$ cat src/rtl/fft_output_serializer.sv
`default_nettype none
// ============================================================================
// Module      : fft_output_serializer
// Description : Captures one 32-point FFT result frame in a single cycle and
//               streams it out word by word over valid/ready, natural or
//               bit-reversed bin order.
// Revision    : 1.0 - initial release
// ============================================================================
module fft_output_serializer #(
    parameter int p_dataBits   = 20,
    parameter int p_points     = 32,
    parameter int p_bitReverse = 0
) (
    input  logic                         CLK,
    input  logic                         RST,
    input  logic                         i_load,
    input  logic [32*p_dataBits-1:0]     i_frame,
    output logic                         o_busy,
    output logic                         o_drop,
    output logic [p_dataBits-1:0]        o_data,
    output logic [4:0]                   o_index,
    output logic                         o_valid,
    output logic                         o_last,
    input  logic                         i_ready
);

    localparam logic [4:0] c_LAST_CNT = 5'd31;

    typedef enum logic [0:0] {
        S_IDLE   = 1'b0,
        S_STREAM = 1'b1
    } state_t;

    state_t                r_state;
    state_t                w_state_nxt;
    logic [4:0]            r_cnt;
    logic [4:0]            w_cnt_nxt;
    logic                  r_drop;
    logic                  w_drop_nxt;
    logic                  w_capture;
    logic                  w_stream;
    logic                  w_xfer;
    logic                  w_final;
    logic [4:0]            w_rev;
    logic [4:0]            w_idx;
    logic [p_dataBits-1:0] r_buf [0:p_points-1];

    assign w_stream = (r_state == S_STREAM);
    assign w_xfer   = w_stream & i_ready;
    assign w_final  = w_xfer & (r_cnt == c_LAST_CNT);

    generate
        for (genvar g = 0; g < 5; g++) begin : g_rev
            assign w_rev[g] = r_cnt[4-g];
        end
        if (p_bitReverse != 0) begin : g_idx_rev
            assign w_idx = w_rev;
        end else begin : g_idx_nat
            assign w_idx = r_cnt;
        end
    endgenerate

    always_ff @(posedge CLK or posedge RST) begin
        if (RST) begin
            r_state <= S_IDLE;
            r_cnt   <= 5'd0;
            r_drop  <= 1'b0;
        end else begin
            r_state <= w_state_nxt;
            r_cnt   <= w_cnt_nxt;
            r_drop  <= w_drop_nxt;
        end
    end

    // A new frame is taken when idle, or on the very edge the old one finishes.
    always_comb begin
        w_state_nxt = r_state;
        w_cnt_nxt   = r_cnt;
        w_drop_nxt  = 1'b0;
        w_capture   = 1'b0;
        case (r_state)
            S_IDLE: begin
                if (i_load) begin
                    w_capture   = 1'b1;
                    w_cnt_nxt   = 5'd0;
                    w_state_nxt = S_STREAM;
                end
            end
            S_STREAM: begin
                if (w_final) begin
                    w_cnt_nxt = 5'd0;
                    if (i_load) begin
                        w_capture = 1'b1;
                    end else begin
                        w_state_nxt = S_IDLE;
                    end
                end else begin
                    if (w_xfer) begin
                        w_cnt_nxt = r_cnt + 5'd1;
                    end
                    w_drop_nxt = i_load;
                end
            end
            default: begin
                w_state_nxt = S_IDLE;
                w_cnt_nxt   = 5'd0;
            end
        endcase
    end

    // Buffer has no reset: its contents are only observed while streaming.
    always_ff @(posedge CLK) begin
        if (w_capture) begin
            for (int k = 0; k < p_points; k++) begin
                r_buf[k] <= i_frame[k*p_dataBits +: p_dataBits];
            end
        end
    end

    assign o_valid = w_stream;
    assign o_busy  = w_stream;
    assign o_drop  = r_drop;
    assign o_last  = w_stream & (r_cnt == c_LAST_CNT);
    assign o_index = w_stream ? w_idx : 5'd0;
    assign o_data  = w_stream ? r_buf[w_idx] : '0;

endmodule
`default_nettype wire

$ cat config.mk
export PLATFORM = asap7
export DESIGN_NAME = fft_output_serializer
export DESIGN_NICKNAME = d
export VERILOG_FILES = /design/src/rtl/fft_output_serializer.sv
export SDC_FILE = /design/constraint.sdc
export NUM_CORES = 1
export LEC_CHECK = 0
export BUFFER_PORTS_ARGS = -buffer_cell BUFx2_ASAP7_75t_R
export CORE_MARGIN = 1
export CORE_UTILIZATION = 50
export CORNER = WC
export DETAILED_ROUTE_END_ITERATION = 8
export PLACE_DENSITY = 0.85
export SLEW_MARGIN = 10
export SYNTH_ARGS = -nofsm -noshare
export SYNTH_HDL_FRONTEND = slang
export SYNTH_SLANG_ARGS = --single-unit
$ cat constraint.sdc
# times in ps, capacitances in fF
create_clock -name CLK -period 761 [get_ports CLK]
set_input_delay 114.15 -clock CLK [delete_from_list [all_inputs] [get_ports CLK]]
set_output_delay 114.15 -clock CLK [all_outputs]
set_load 1 [all_outputs]
==> results of run 1 <==
state kept, by name, indices dropped and copies added, names as in the netlist:
name	cells
r_cnt	5
o_busy	1
o_drop	1
r_buf	640
power breakdown:
group / internal (mW) / switching, mW / total [mW]
clock: 0.336 / 0.291 / 0.628
combinational: 1.10 / 0.939 / 2.04
sequential: 1.56 / 0.256 / 1.82
total: 3.00 / 1.49 / 4.49
path summary, 6_finish.rpt:
path                                              start                 endpoint  slack [ps]  cells after the start
max in group asynchronous                           RST     r_cnt[4]$_DFFE_PP0P_         696                      3
min in group asynchronous                           RST     r_cnt[0]$_DFFE_PP0P_          28                      3
worst min register to register  r_buf[31][12]$_DFFE_PP_  r_buf[31][12]$_DFFE_PP_          96                      2
worst min-delay path                       i_frame[159]   r_buf[7][19]$_DFFE_PP_           8                      2
worst max register to register     r_cnt[1]$_DFFE_PP0P_  r_buf[12][18]$_DFFE_PP_          85                      8
worst max-delay path               r_cnt[0]$_DFFE_PP0P_                o_data[5]         -18                      9
cells in the mapped netlist (all sizes together):
library cell / count
NAND2: 215
AO221: 20
OA33: 10
AOI22: 10
OR2: 1
AND3: 16
OAI22: 10
OR5: 1
OR4: 1
DFFASRHQN: 7
NOR2: 436
OR3: 92
XNOR2: 3
AND2: 327
AOI21: 1
DFFHQN: 640
OA21: 11
AO32: 11
BUF: 277
AO21: 756
OA211: 221
AO33: 10
AO22: 20
TIEHI: 1
OAI21: 10
INV: 222
final cells by class:
| type | count | area share (%) |
|---|---|---|
| Clock buffer | 53 | 3.03 |
| Clock inverter | 13 | 0.391 |
| Inverter | 222 | 1.99 |
| Multi-Input combinational cell | 2182 | 40.9 |
| Sequential cell | 647 | 38.1 |
| Tap cell | 268 | 1.57 |
| Tie cell | 7 | 0.0617 |
| Timing Repair Buffer | 860 | 13.9 |
| Timing Repair inverter | 1 | 0.0117 |
worst max-delay path: stages (launching register included):
cell         delay, ps
DFFASRHQNx1        104
BUFx10              49
BUFx12f             33
BUFx12f             31
NAND2x1             12
OA211x2             60
OR3x1               63
AO33x2              73
OR3x1               56
BUFx3               36
cell families after synthesis:
group / count (synthesis)
other: 1
AND/OR/NAND/NOR: 1089
flip-flops: 647
AO/OA/AOI/OAI: 1090
XOR/XNOR: 3
buffers and inverters: 499
through the flow:
step           cell area, um^2  power (mW)  setup slack (ps)  cells
2_1_floorplan              425        3.40               169   3335
3_3_place_gp               466        3.74              52.8   4064
3_5_place_dp               466        3.76              53.7   4064
4_1_cts                    488        4.44             -14.6   4154
5_1_grt                    497        4.61             -33.4   4253
6_report                   497        4.49             -18.4   4253
metal layers:
| metal | vias to the layer above | track usage, % | wire (um) |
|---|---|---|---|
| M2 | 17200 | 33.8 | 4180 |
| M7 | - | 0.149 | 14 |
| M5 | 8 | 4.32 | 610 |
| M6 | 2 | 0 | 0 |
| M3 | 2875 | 28.7 | 5740 |
| M1 | 12400 | - | - |
| M4 | 483 | 6.51 | 2080 |
what timing repair did:
action | 4_1_cts | 5_1_grt
hold endpoints to repair | 7 | 86
setup endpoints to repair | 20 | 20
hold buffers | 1 | 86
cloned | 9 | 2
setup buffers | 14 | 11
gates resized for setup | 91 | 34
pin swaps | 11 | 16
==> flow_summary.yaml, run 1 <==
outcome:
  status: "finished with violations"
  violations: "setup timing"
cells_and_area:
  layout.area.seq_um2: 189
  multiInputGateArea_um2: 203
  fillCellCount: 4054
  finish.utilization_pct: 59.1
  final_nets: 4603
  layout-drive-gt1-share_pct: 38.1
  final_common_cell: "BUFx2"
  area_growth_pct: 16.8
  final_cell_mix: "BUFx2 (784), AO21x1 (755), DFFHQNx1 (640), NOR2x1 (436), AND2x2 (324)"
  antennaDiodeCount: 0
pwr:
  p_leak_nw: 5810
  p_per_area_nw_per_um2: 9040
  peakVddDrop_mv: 2.88
die:
  core_um2: 841
  io_pins: 673
  initial_core_util_pct: 50.5
  die_h_um: 31.2
  dieArea_um2: 971
  dieWidth_um: 31.2
  rows: 107
detailed_routing:
  wl_per_cell_um: 2.97
  dr.pass1.iters: 5
  wirelength_um: 12600
  vias: 32900
  remaining_drc_errors: 0
  drt_iter0_markers: 1094
  postRouteAntennaNets: 0
  drt-vias-per-instance: 7.73
setup_path:
  worstPathArrival_ps: 665
  required_ps: 647
  crit_type: "register to primary output"
  cp-end-kind: "primary output"
  worstPathMaxFanout: 7
  cp-start-kind: "register"
synthesis:
  ys_types: 30
  syn_inst: 3329
  yosysTopAreaCellShare_pct: 43.9
  synthSimpleGateAreaFrac_pct: 22.4
  synth_comb_area_leader: "compound AO/OA/AOI/OAI gates"
  yosys_warnings: 1
  yosys.area_share.adder_pct: 0
  yosys-top-cells-area: "DFFHQNx1 (44%), AO21x1 (16%), NOR2x1 (9.0%)"
  postSynthAreaPerCell_um2: 0.128
  synth_xor_area_share_pct: 0.113
  synth.largest_area_cell: "DFFHQNx1"
  ys_seq_elements: 647
  seq_area_frac_synth_pct: 44.5
  synth-compound-area-share_pct: 25.2
  synth_area_um2: 425
placed_design:
  io_buffers: 672
  routabilityCongestion: 0.623
  dp_hpwl_um: 9380
sta:
  maxSlewHeadroom_pct: 30.7
  post-route-period-util_pct: 102
  fmax_mhz: 1280
  setup_ws_ps: -18.4
  finalSetupViolations: 14
  fin_skew_ps: 15.0
  finalHoldViolations: 0
  post-route-min-period_ps: 779
  tightestPinTransition_ps: 222
  whs_ps: 7.67
  rsz0062_at_grt: "true"
  slew_violations: 0
  setup-tns-final_ps: -99.7
clock_tree:
  cts_buffers: 38
  cts.sinks: 647
  cts_root_buf: "BUFx8"
  path_clk_slew_ps: 25
  htreeDepth: 2
  tritoncts: "done"
  clkLatencyLatePin_ps: 137
  cts_buffer_depth: 3
min_path:
  worstHoldPathType: "input pin to register"
job:
  drv_cap: 0
global_routing:
  grt_max_degree: 86
  first_global_vias: 28800
  grtUsageTotal_pct: 14.9
  grt_pass1_wl_um: 17600
  overflow: 0
(Power assumes the default switching activity.)
==> inputs of run 2 (changes only) <==
ABC_AREA = 1   (was unset)
PLACE_DENSITY = 0.83   (was 0.85)
==> flow_summary.yaml, run 2 <==
sta:
  tightestPinTransition_ps: 294
  slew_violations: 0
  post-route-min-period_ps: 745
  fmax_mhz: 1340
  maxSlewHeadroom_pct: 8.19
  fin_skew_ps: 14.7
  rsz0062_at_grt: "true"
  post-route-period-util_pct: 97.9
  finalHoldViolations: 0
  finalSetupViolations: 0
synthesis:
  synth_area_um2: 520
  yosys_warnings: 1
  yosys-top-cells-area: "DFFHQNx1 (36%), OAI21x1 (20%), INVx1 (7.6%)"
  syn_inst: 4355
  ys_types: 28
  seq_area_frac_synth_pct: 36.4
  postSynthAreaPerCell_um2: 0.119
  synth-compound-area-share_pct: 35.5
  synth_xor_area_share_pct: 0
  yosysMostFrequentCell: "OAI21x1"
  synth.largest_area_cell: "DFFHQNx1"
  synth_comb_area_leader: "compound AO/OA/AOI/OAI gates"
  synth_common_cells: "OAI21x1 (911), INVx1 (909), DFFHQNx1 (640)"
  synthFlopType: "DFFHQNx1"
  ys_seq_elements: 647
  synthSimpleGateAreaFrac_pct: 14.6
  yosys.area_share.adder_pct: 0
  async_flop_share_pct: 1.08
  yosysTopAreaCellShare_pct: 35.9
clock_tree:
  cts.sinks: 647
  htreeDepth: 2
  cts_root_buf: "BUFx8"
  path_clk_slew_ps: 26
  tritoncts: "done"
  clkLatencyLatePin_ps: 142
  cts_buffers: 38
  cts_buffer_depth: 3
pwr:
  peakVddDrop_mv: 2.88
  p_per_area_nw_per_um2: 5930
  p_leak_nw: 7340
  power.total_mw: 3.68
job:
  drv_cap: 0
detailed_routing:
  wirelength_um: 15300
  postRouteAntennaNets: 0
  drt-vias-per-instance: 7.32
  wl_per_cell_um: 2.68
  remaining_drc_errors: 0
  vias: 41900
  dr.pass1.iters: 4
  drt_iter0_markers: 785
placed_design:
  placed_cell_area_um2: 562
  io_buffers: 672
  dp_hpwl_um: 10900
  routabilityCongestion: 0.613
global_routing:
  grt_pass1_wl_um: 21800
  overflow: 0
  grt_max_degree: 104
  grtUsageTotal_pct: 14.9
  first_global_vias: 38300
setup_path:
  reg2regPathDepth: 12
  rr_startpoint: "r_cnt[1]$_DFFE_PP0P_"
  crit_type: "register to primary output"
  r2r_end: "r_buf[16][13]$_DFFE_PP_"
  r2r_setup_slack_ps: 88
  required_ps: 647
  worstPathArrival_ps: 631
  cp-end-kind: "primary output"
  cp-start-kind: "register"
  worstPathMaxFanout: 26
min_path:
  min_path_cells: 3
  worstHoldPathType: "input pin to register"
  hold_path.startpoint: "i_frame[586]"
  min_to: "r_buf[29][6]$_DFFE_PP_"
cells_and_area:
  area_growth_pct: 19.3
  layout.area.seq_um2: 189
  fillCellCount: 4608
  layout-drive-gt1-share_pct: 30.1
  final_nets: 6038
  final_cell_mix: "BUFx2 (1205), OAI21x1 (911), INVx1 (906), DFFHQNx1 (640), AO21x1 (421)"
  multiInputGateArea_um2: 261
  regMostFlops: "r_buf"
  largest_reg_flops: 640
  final_common_cell: "BUFx2"
  top_regs: "r_buf (640), r_cnt (5)"
  antennaDiodeCount: 0
  fin_area_um2: 621
outcome:
  status: "completed"
die:
  die_h_um: 34.3
  io_pins: 673
  rows: 119
  core_um2: 1030
  dieArea_um2: 1170
  initial_core_util_pct: 50.3
  dieWidth_um: 34.3
[run 2: cell types whose count changed after synthesis, moves of 30 or more]
| cell | change |
|---|---|
| OAI21x1 | +901 |
| INVx1 | +687 |
| AO21x1 | -335 |
| AOI21x1 | +261 |
| AND2x2 | -235 |
| OA211x2 | -220 |
| NOR2x1 | -216 |
| NAND2x1 | +163 |
| NAND2x2 | +103 |
| OR3x1 | -92 |
| BUFx3 | +76 |
| BUFx2 | -35 |
| AOI211x1 | +30 |
[run 2: routing by layer]
metal	vias up	track usage [%]	wire, um	share of wire (%)
M7	-	0.104	25	0.16
M6	6	0.00521	2	0.013
M5	8	5.21	800	5.2
M4	614	5.01	2060	13
M3	3312	30.8	7610	50
M2	22300	31.5	4830	31
M1	15600	-	-	-
[run 2: where the power goes]
part / internal (mW) / switching, mW / leakage (nW) / total (mW)
registers: 1.28 / 0.145 / 1960 / 1.42
clock network: 0.337 / 0.293 / 346 / 0.630
logic: 0.685 / 0.935 / 5030 / 1.62
total: 2.30 / 1.37 / 7340 / 3.68
[run 2: repair_timing]
action,4_1_cts,5_1_grt
gates cloned,5,8
setup endpoints to repair,20,20
pin swaps,1,16
gates resized for setup,57,61
endpoints found under the hold margin,415,74
hold buffers,409,74
setup buffers,9,3
[run 2: per-stage QoR]
step	TNS [ps]	hold WS [ps]	cells	setup WS [ps]	util (%)
6_report	0	2.54	5719	16.3	60.0
5_1_grt	-40.2	-1.97	5719	-12.9	60.0
4_1_cts	-0.195	0.00969	5634	-0.195	59.1
3_5_place_dp	0	92.3	5144	89.4	54.4
3_3_place_gp	0	91.4	5144	89.5	54.4
2_1_floorplan	0	89.8	4361	268	-
[run 2: kinds of logic (layout without fill, tap and decap cells)]
kind of cell	count (synthesis)	count (layout)
other	1	7
AND/OR/NAND/NOR	797	798
flip-flops	647	647
AO/OA/AOI/OAI	1676	1676
buffers and inverters	1234	2293
[run 2: worst max-delay path, stage by stage (launching register included)]
cell         delay [ps]
DFFASRHQNx1          93
BUFx6f               39
BUFx10               48
BUFx16f              44
AO21x1               45
OAI21x1              25
NOR2x1               27
NOR2x1               36
OAI21x1              31
NAND2x1              43
BUFx3                36
[run 2: worst max path at each step]
stage,start,end,slack [ps],cells after the start
floorplan,r_cnt[0]$_DFFE_PP0P_,o_data[19],268,9
global placement,r_cnt[0]$_DFFE_PP0P_,o_data[1],89,9
detailed placement,r_cnt[0]$_DFFE_PP0P_,o_data[1],89,9
CTS,r_cnt[0]$_DFFE_PP0P_,o_data[13],-0.2,10
global route,r_cnt[0]$_DFFE_PP0P_,o_data[10],-13,10
finish,r_cnt[0]$_DFFE_PP0P_,o_data[10],16,10
[run 2: final cells by class]
class	instances	area share, %
multi-input cells	2474	42.1
flip-flops and latches	647	30.5
repair buffers	1313	16.9
inverters	911	6.46
clock buffers	56	2.46
well taps	298	1.40
clock inverters	11	0.174
tie cells	7	0.0493
repair inverters	2	0.0235
==> inputs of run 3 (changes only) <==
CAP_MARGIN = 40   (was unset)
PLACE_DENSITY = 0.73   (was 0.83)
==> flow_summary.yaml, run 3 (synthesis results as in run 2) <==
sta:
  rsz0062_at_grt: "true"
  maxSlewHeadroom_pct: 6.30
  post-route-period-util_pct: 99.0
  finalSetupViolations: 0
  setup-tns-final_ps: 0
  tightestPinTransition_ps: 300
  finalHoldViolations: 0
  whs_ps: 7.25
  post-route-min-period_ps: 753
  fin_skew_ps: 14.6
  fmax_mhz: 1330
  slew_violations: 0
pwr:
  p_clk_share_pct: 17.2
  p_leak_nw: 7420
  power_switching_mw: 1.37
  peakVddDrop_mv: 2.90
  p_seq_share_pct: 38.3
  p_per_area_nw_per_um2: 5910
  comb_power_share_pct: 44.5
  p_int_mw: 2.34
  switching_share_pct: 36.9
setup_path:
  max_stage_delay_ps: 122
  rr_startpoint: "r_cnt[1]$_DFFE_PP0P_"
  crit_path_start: "r_cnt[2]$_DFFE_PP0P_"
  cp-end-kind: "primary output"
  crit_type: "register to primary output"
  crit_path_frequent_cell: "OAI21x1"
  worstPathArrival_ps: 639
  worstPathMaxFanout: 42
  cp-start-kind: "register"
  required_ps: 647
  path_cells: "BUFx10 > BUFx12f > OAI21x1 > OAI21x1 > NOR2x1 > OAI21x1 > NAND2x1 > BUFx3"
  slowest_stage: "DFFASRHQNx1"
placed_design:
  io_buffers: 672
  dp_hpwl_um: 10600
  routabilityCongestion: 0.605
  placed_cells: 5110
clock_tree:
  htreeDepth: 2
  tritoncts: "done"
  path_clk_slew_ps: 24
  cts_root_buf: "BUFx8"
  cts_buffer_depth: 3
  cts_buffers: 39
  cts.sinks: 647
  clkLatencyLatePin_ps: 142
die:
  initial_core_util_pct: 50.3
  dieArea_um2: 1170
  dieWidth_um: 34.3
  die_h_um: 34.3
  io_pins: 673
  rows: 119
  core_um2: 1030
global_routing:
  overflow: 0
  grt_max_degree: 98
  grtUsageTotal_pct: 14.4
  first_global_vias: 37500
  grt_pass1_wl_um: 21200
cells_and_area:
  final_nets: 6106
  largest_reg_flops: 640
  fin_cells: 5790
  fillCellCount: 5182
  final_cell_mix: "BUFx2 (1273), OAI21x1 (911), INVx1 (906), DFFHQNx1 (640), AO21x1 (421)"
  area_growth_pct: 20.9
  regMostFlops: "r_buf"
  top_regs: "r_buf (640), r_cnt (5)"
  layout-drive-gt1-share_pct: 31.2
  antennaDiodeCount: 0
  final_common_cell: "BUFx2"
  finish.utilization_pct: 60.8
detailed_routing:
  drt_iter0_markers: 801
  remaining_drc_errors: 0
  vias: 41200
  wl_per_cell_um: 2.59
  drt-vias-per-instance: 7.12
  wirelength_um: 15000
  dr.pass1.iters: 5
  postRouteAntennaNets: 0
min_path:
  worstHoldPathType: "input pin to register"
  hold_path.startpoint: "i_frame[583]"
job:
  drv_cap: 0
outcome:
  status: "completed"
run 3: changes by cell type in the layout (fill, tap and decap cells not counted), moves of 4 or more:
cell	before	now
NOR2x1	215	209
BUFx6f	46	23
BUFx5	6	12
NOR2x2	6	12
INVx5	5	1
BUFx12f	6	23
BUFx2	1205	1273
BUFx4f	9	15
run 3: worst max-delay path: cells and delay by family (launching register included):
family	cells	cell delay, ps
simple gates	2	87
flops	1	122
buf+inv	3	130
compound gates	3	96
run 3: area by class of cell:
type / instances / area [um^2] / share of cell area (%)
tap: 298 / 8.69 / 1.38
timing repair buffer: 1383 / 112 / 17.8
sequential: 647 / 189 / 30.1
clock buffer: 64 / 16.2 / 2.57
clock inverter: 7 / 1.04 / 0.165
inverter: 911 / 40.3 / 6.41
multi-input combinational: 2473 / 262 / 41.6
tie: 7 / 0.306 / 0.0487
run 3: timing repair:
action	CTS	global route
hold buffers	465	92
pin swaps	2	43
setup endpoints to repair	20	20
setup buffers	8	21
gates resized for setup	80	102
cloned	5	20
endpoints found under the hold margin	471	92
run 3: worst paths after layout:
| kind | to | slack, ps | cells past startpoint |
|---|---|---|---|
| worst min-delay path | r_buf[29][3]$_DFFE_PP_ | 7 | 3 |
| worst max-delay path | o_data[16] | 8 | 8 |
| worst min register to register | r_buf[2][3]$_DFFE_PP_ | 92 | 2 |
| worst max register to register | r_buf[3][9]$_DFFE_PP_ | 102 | 11 |
| max in group asynchronous | r_cnt[4]$_DFFE_PP0P_ | 701 | 3 |
| min in group asynchronous | r_cnt[3]$_DFFE_PP0P_ | 23 | 3 |
run 3: power by group through the flow:
stage	clock [mW]	sequential, mW	combinational (mW)
3_5_place_dp	0	1.45	1.52
6_report	0.640	1.42	1.65
3_3_place_gp	0	1.45	1.51
4_1_cts	0.640	1.42	1.58
2_1_floorplan	0	1.42	1.26
5_1_grt	0.663	1.44	1.73
run 3: metal layers:
| metal | share of wire (%) | up-vias | wire [um] | track usage, % |
|---|---|---|---|---|
| M1 | - | 15800 | - | - |
| M2 | 35 | 22100 | 5230 | 32.7 |
| M3 | 49 | 2754 | 7380 | 29.6 |
| M4 | 11 | 533 | 1680 | 4.00 |
| M5 | 4.5 | 4 | 677 | 3.78 |
| M6 | 0.0067 | 0 | 1 | 0 |
| M7 | 0 | - | 0 | 0 |
run 3: per-stage QoR:
| step | worst slack [ps] | instance area, um^2 | total power, mW |
|---|---|---|---|
| final | 7.52 | 629 | 3.72 |
| after global routing | -9.46 | 629 | 3.82 |
| after CTS | -2.13 | 614 | 3.64 |
| after detailed placement | 85.3 | 559 | 2.97 |
| after global placement | 91.7 | 559 | 2.96 |
| after floorplan | 268 | 521 | 2.68 |
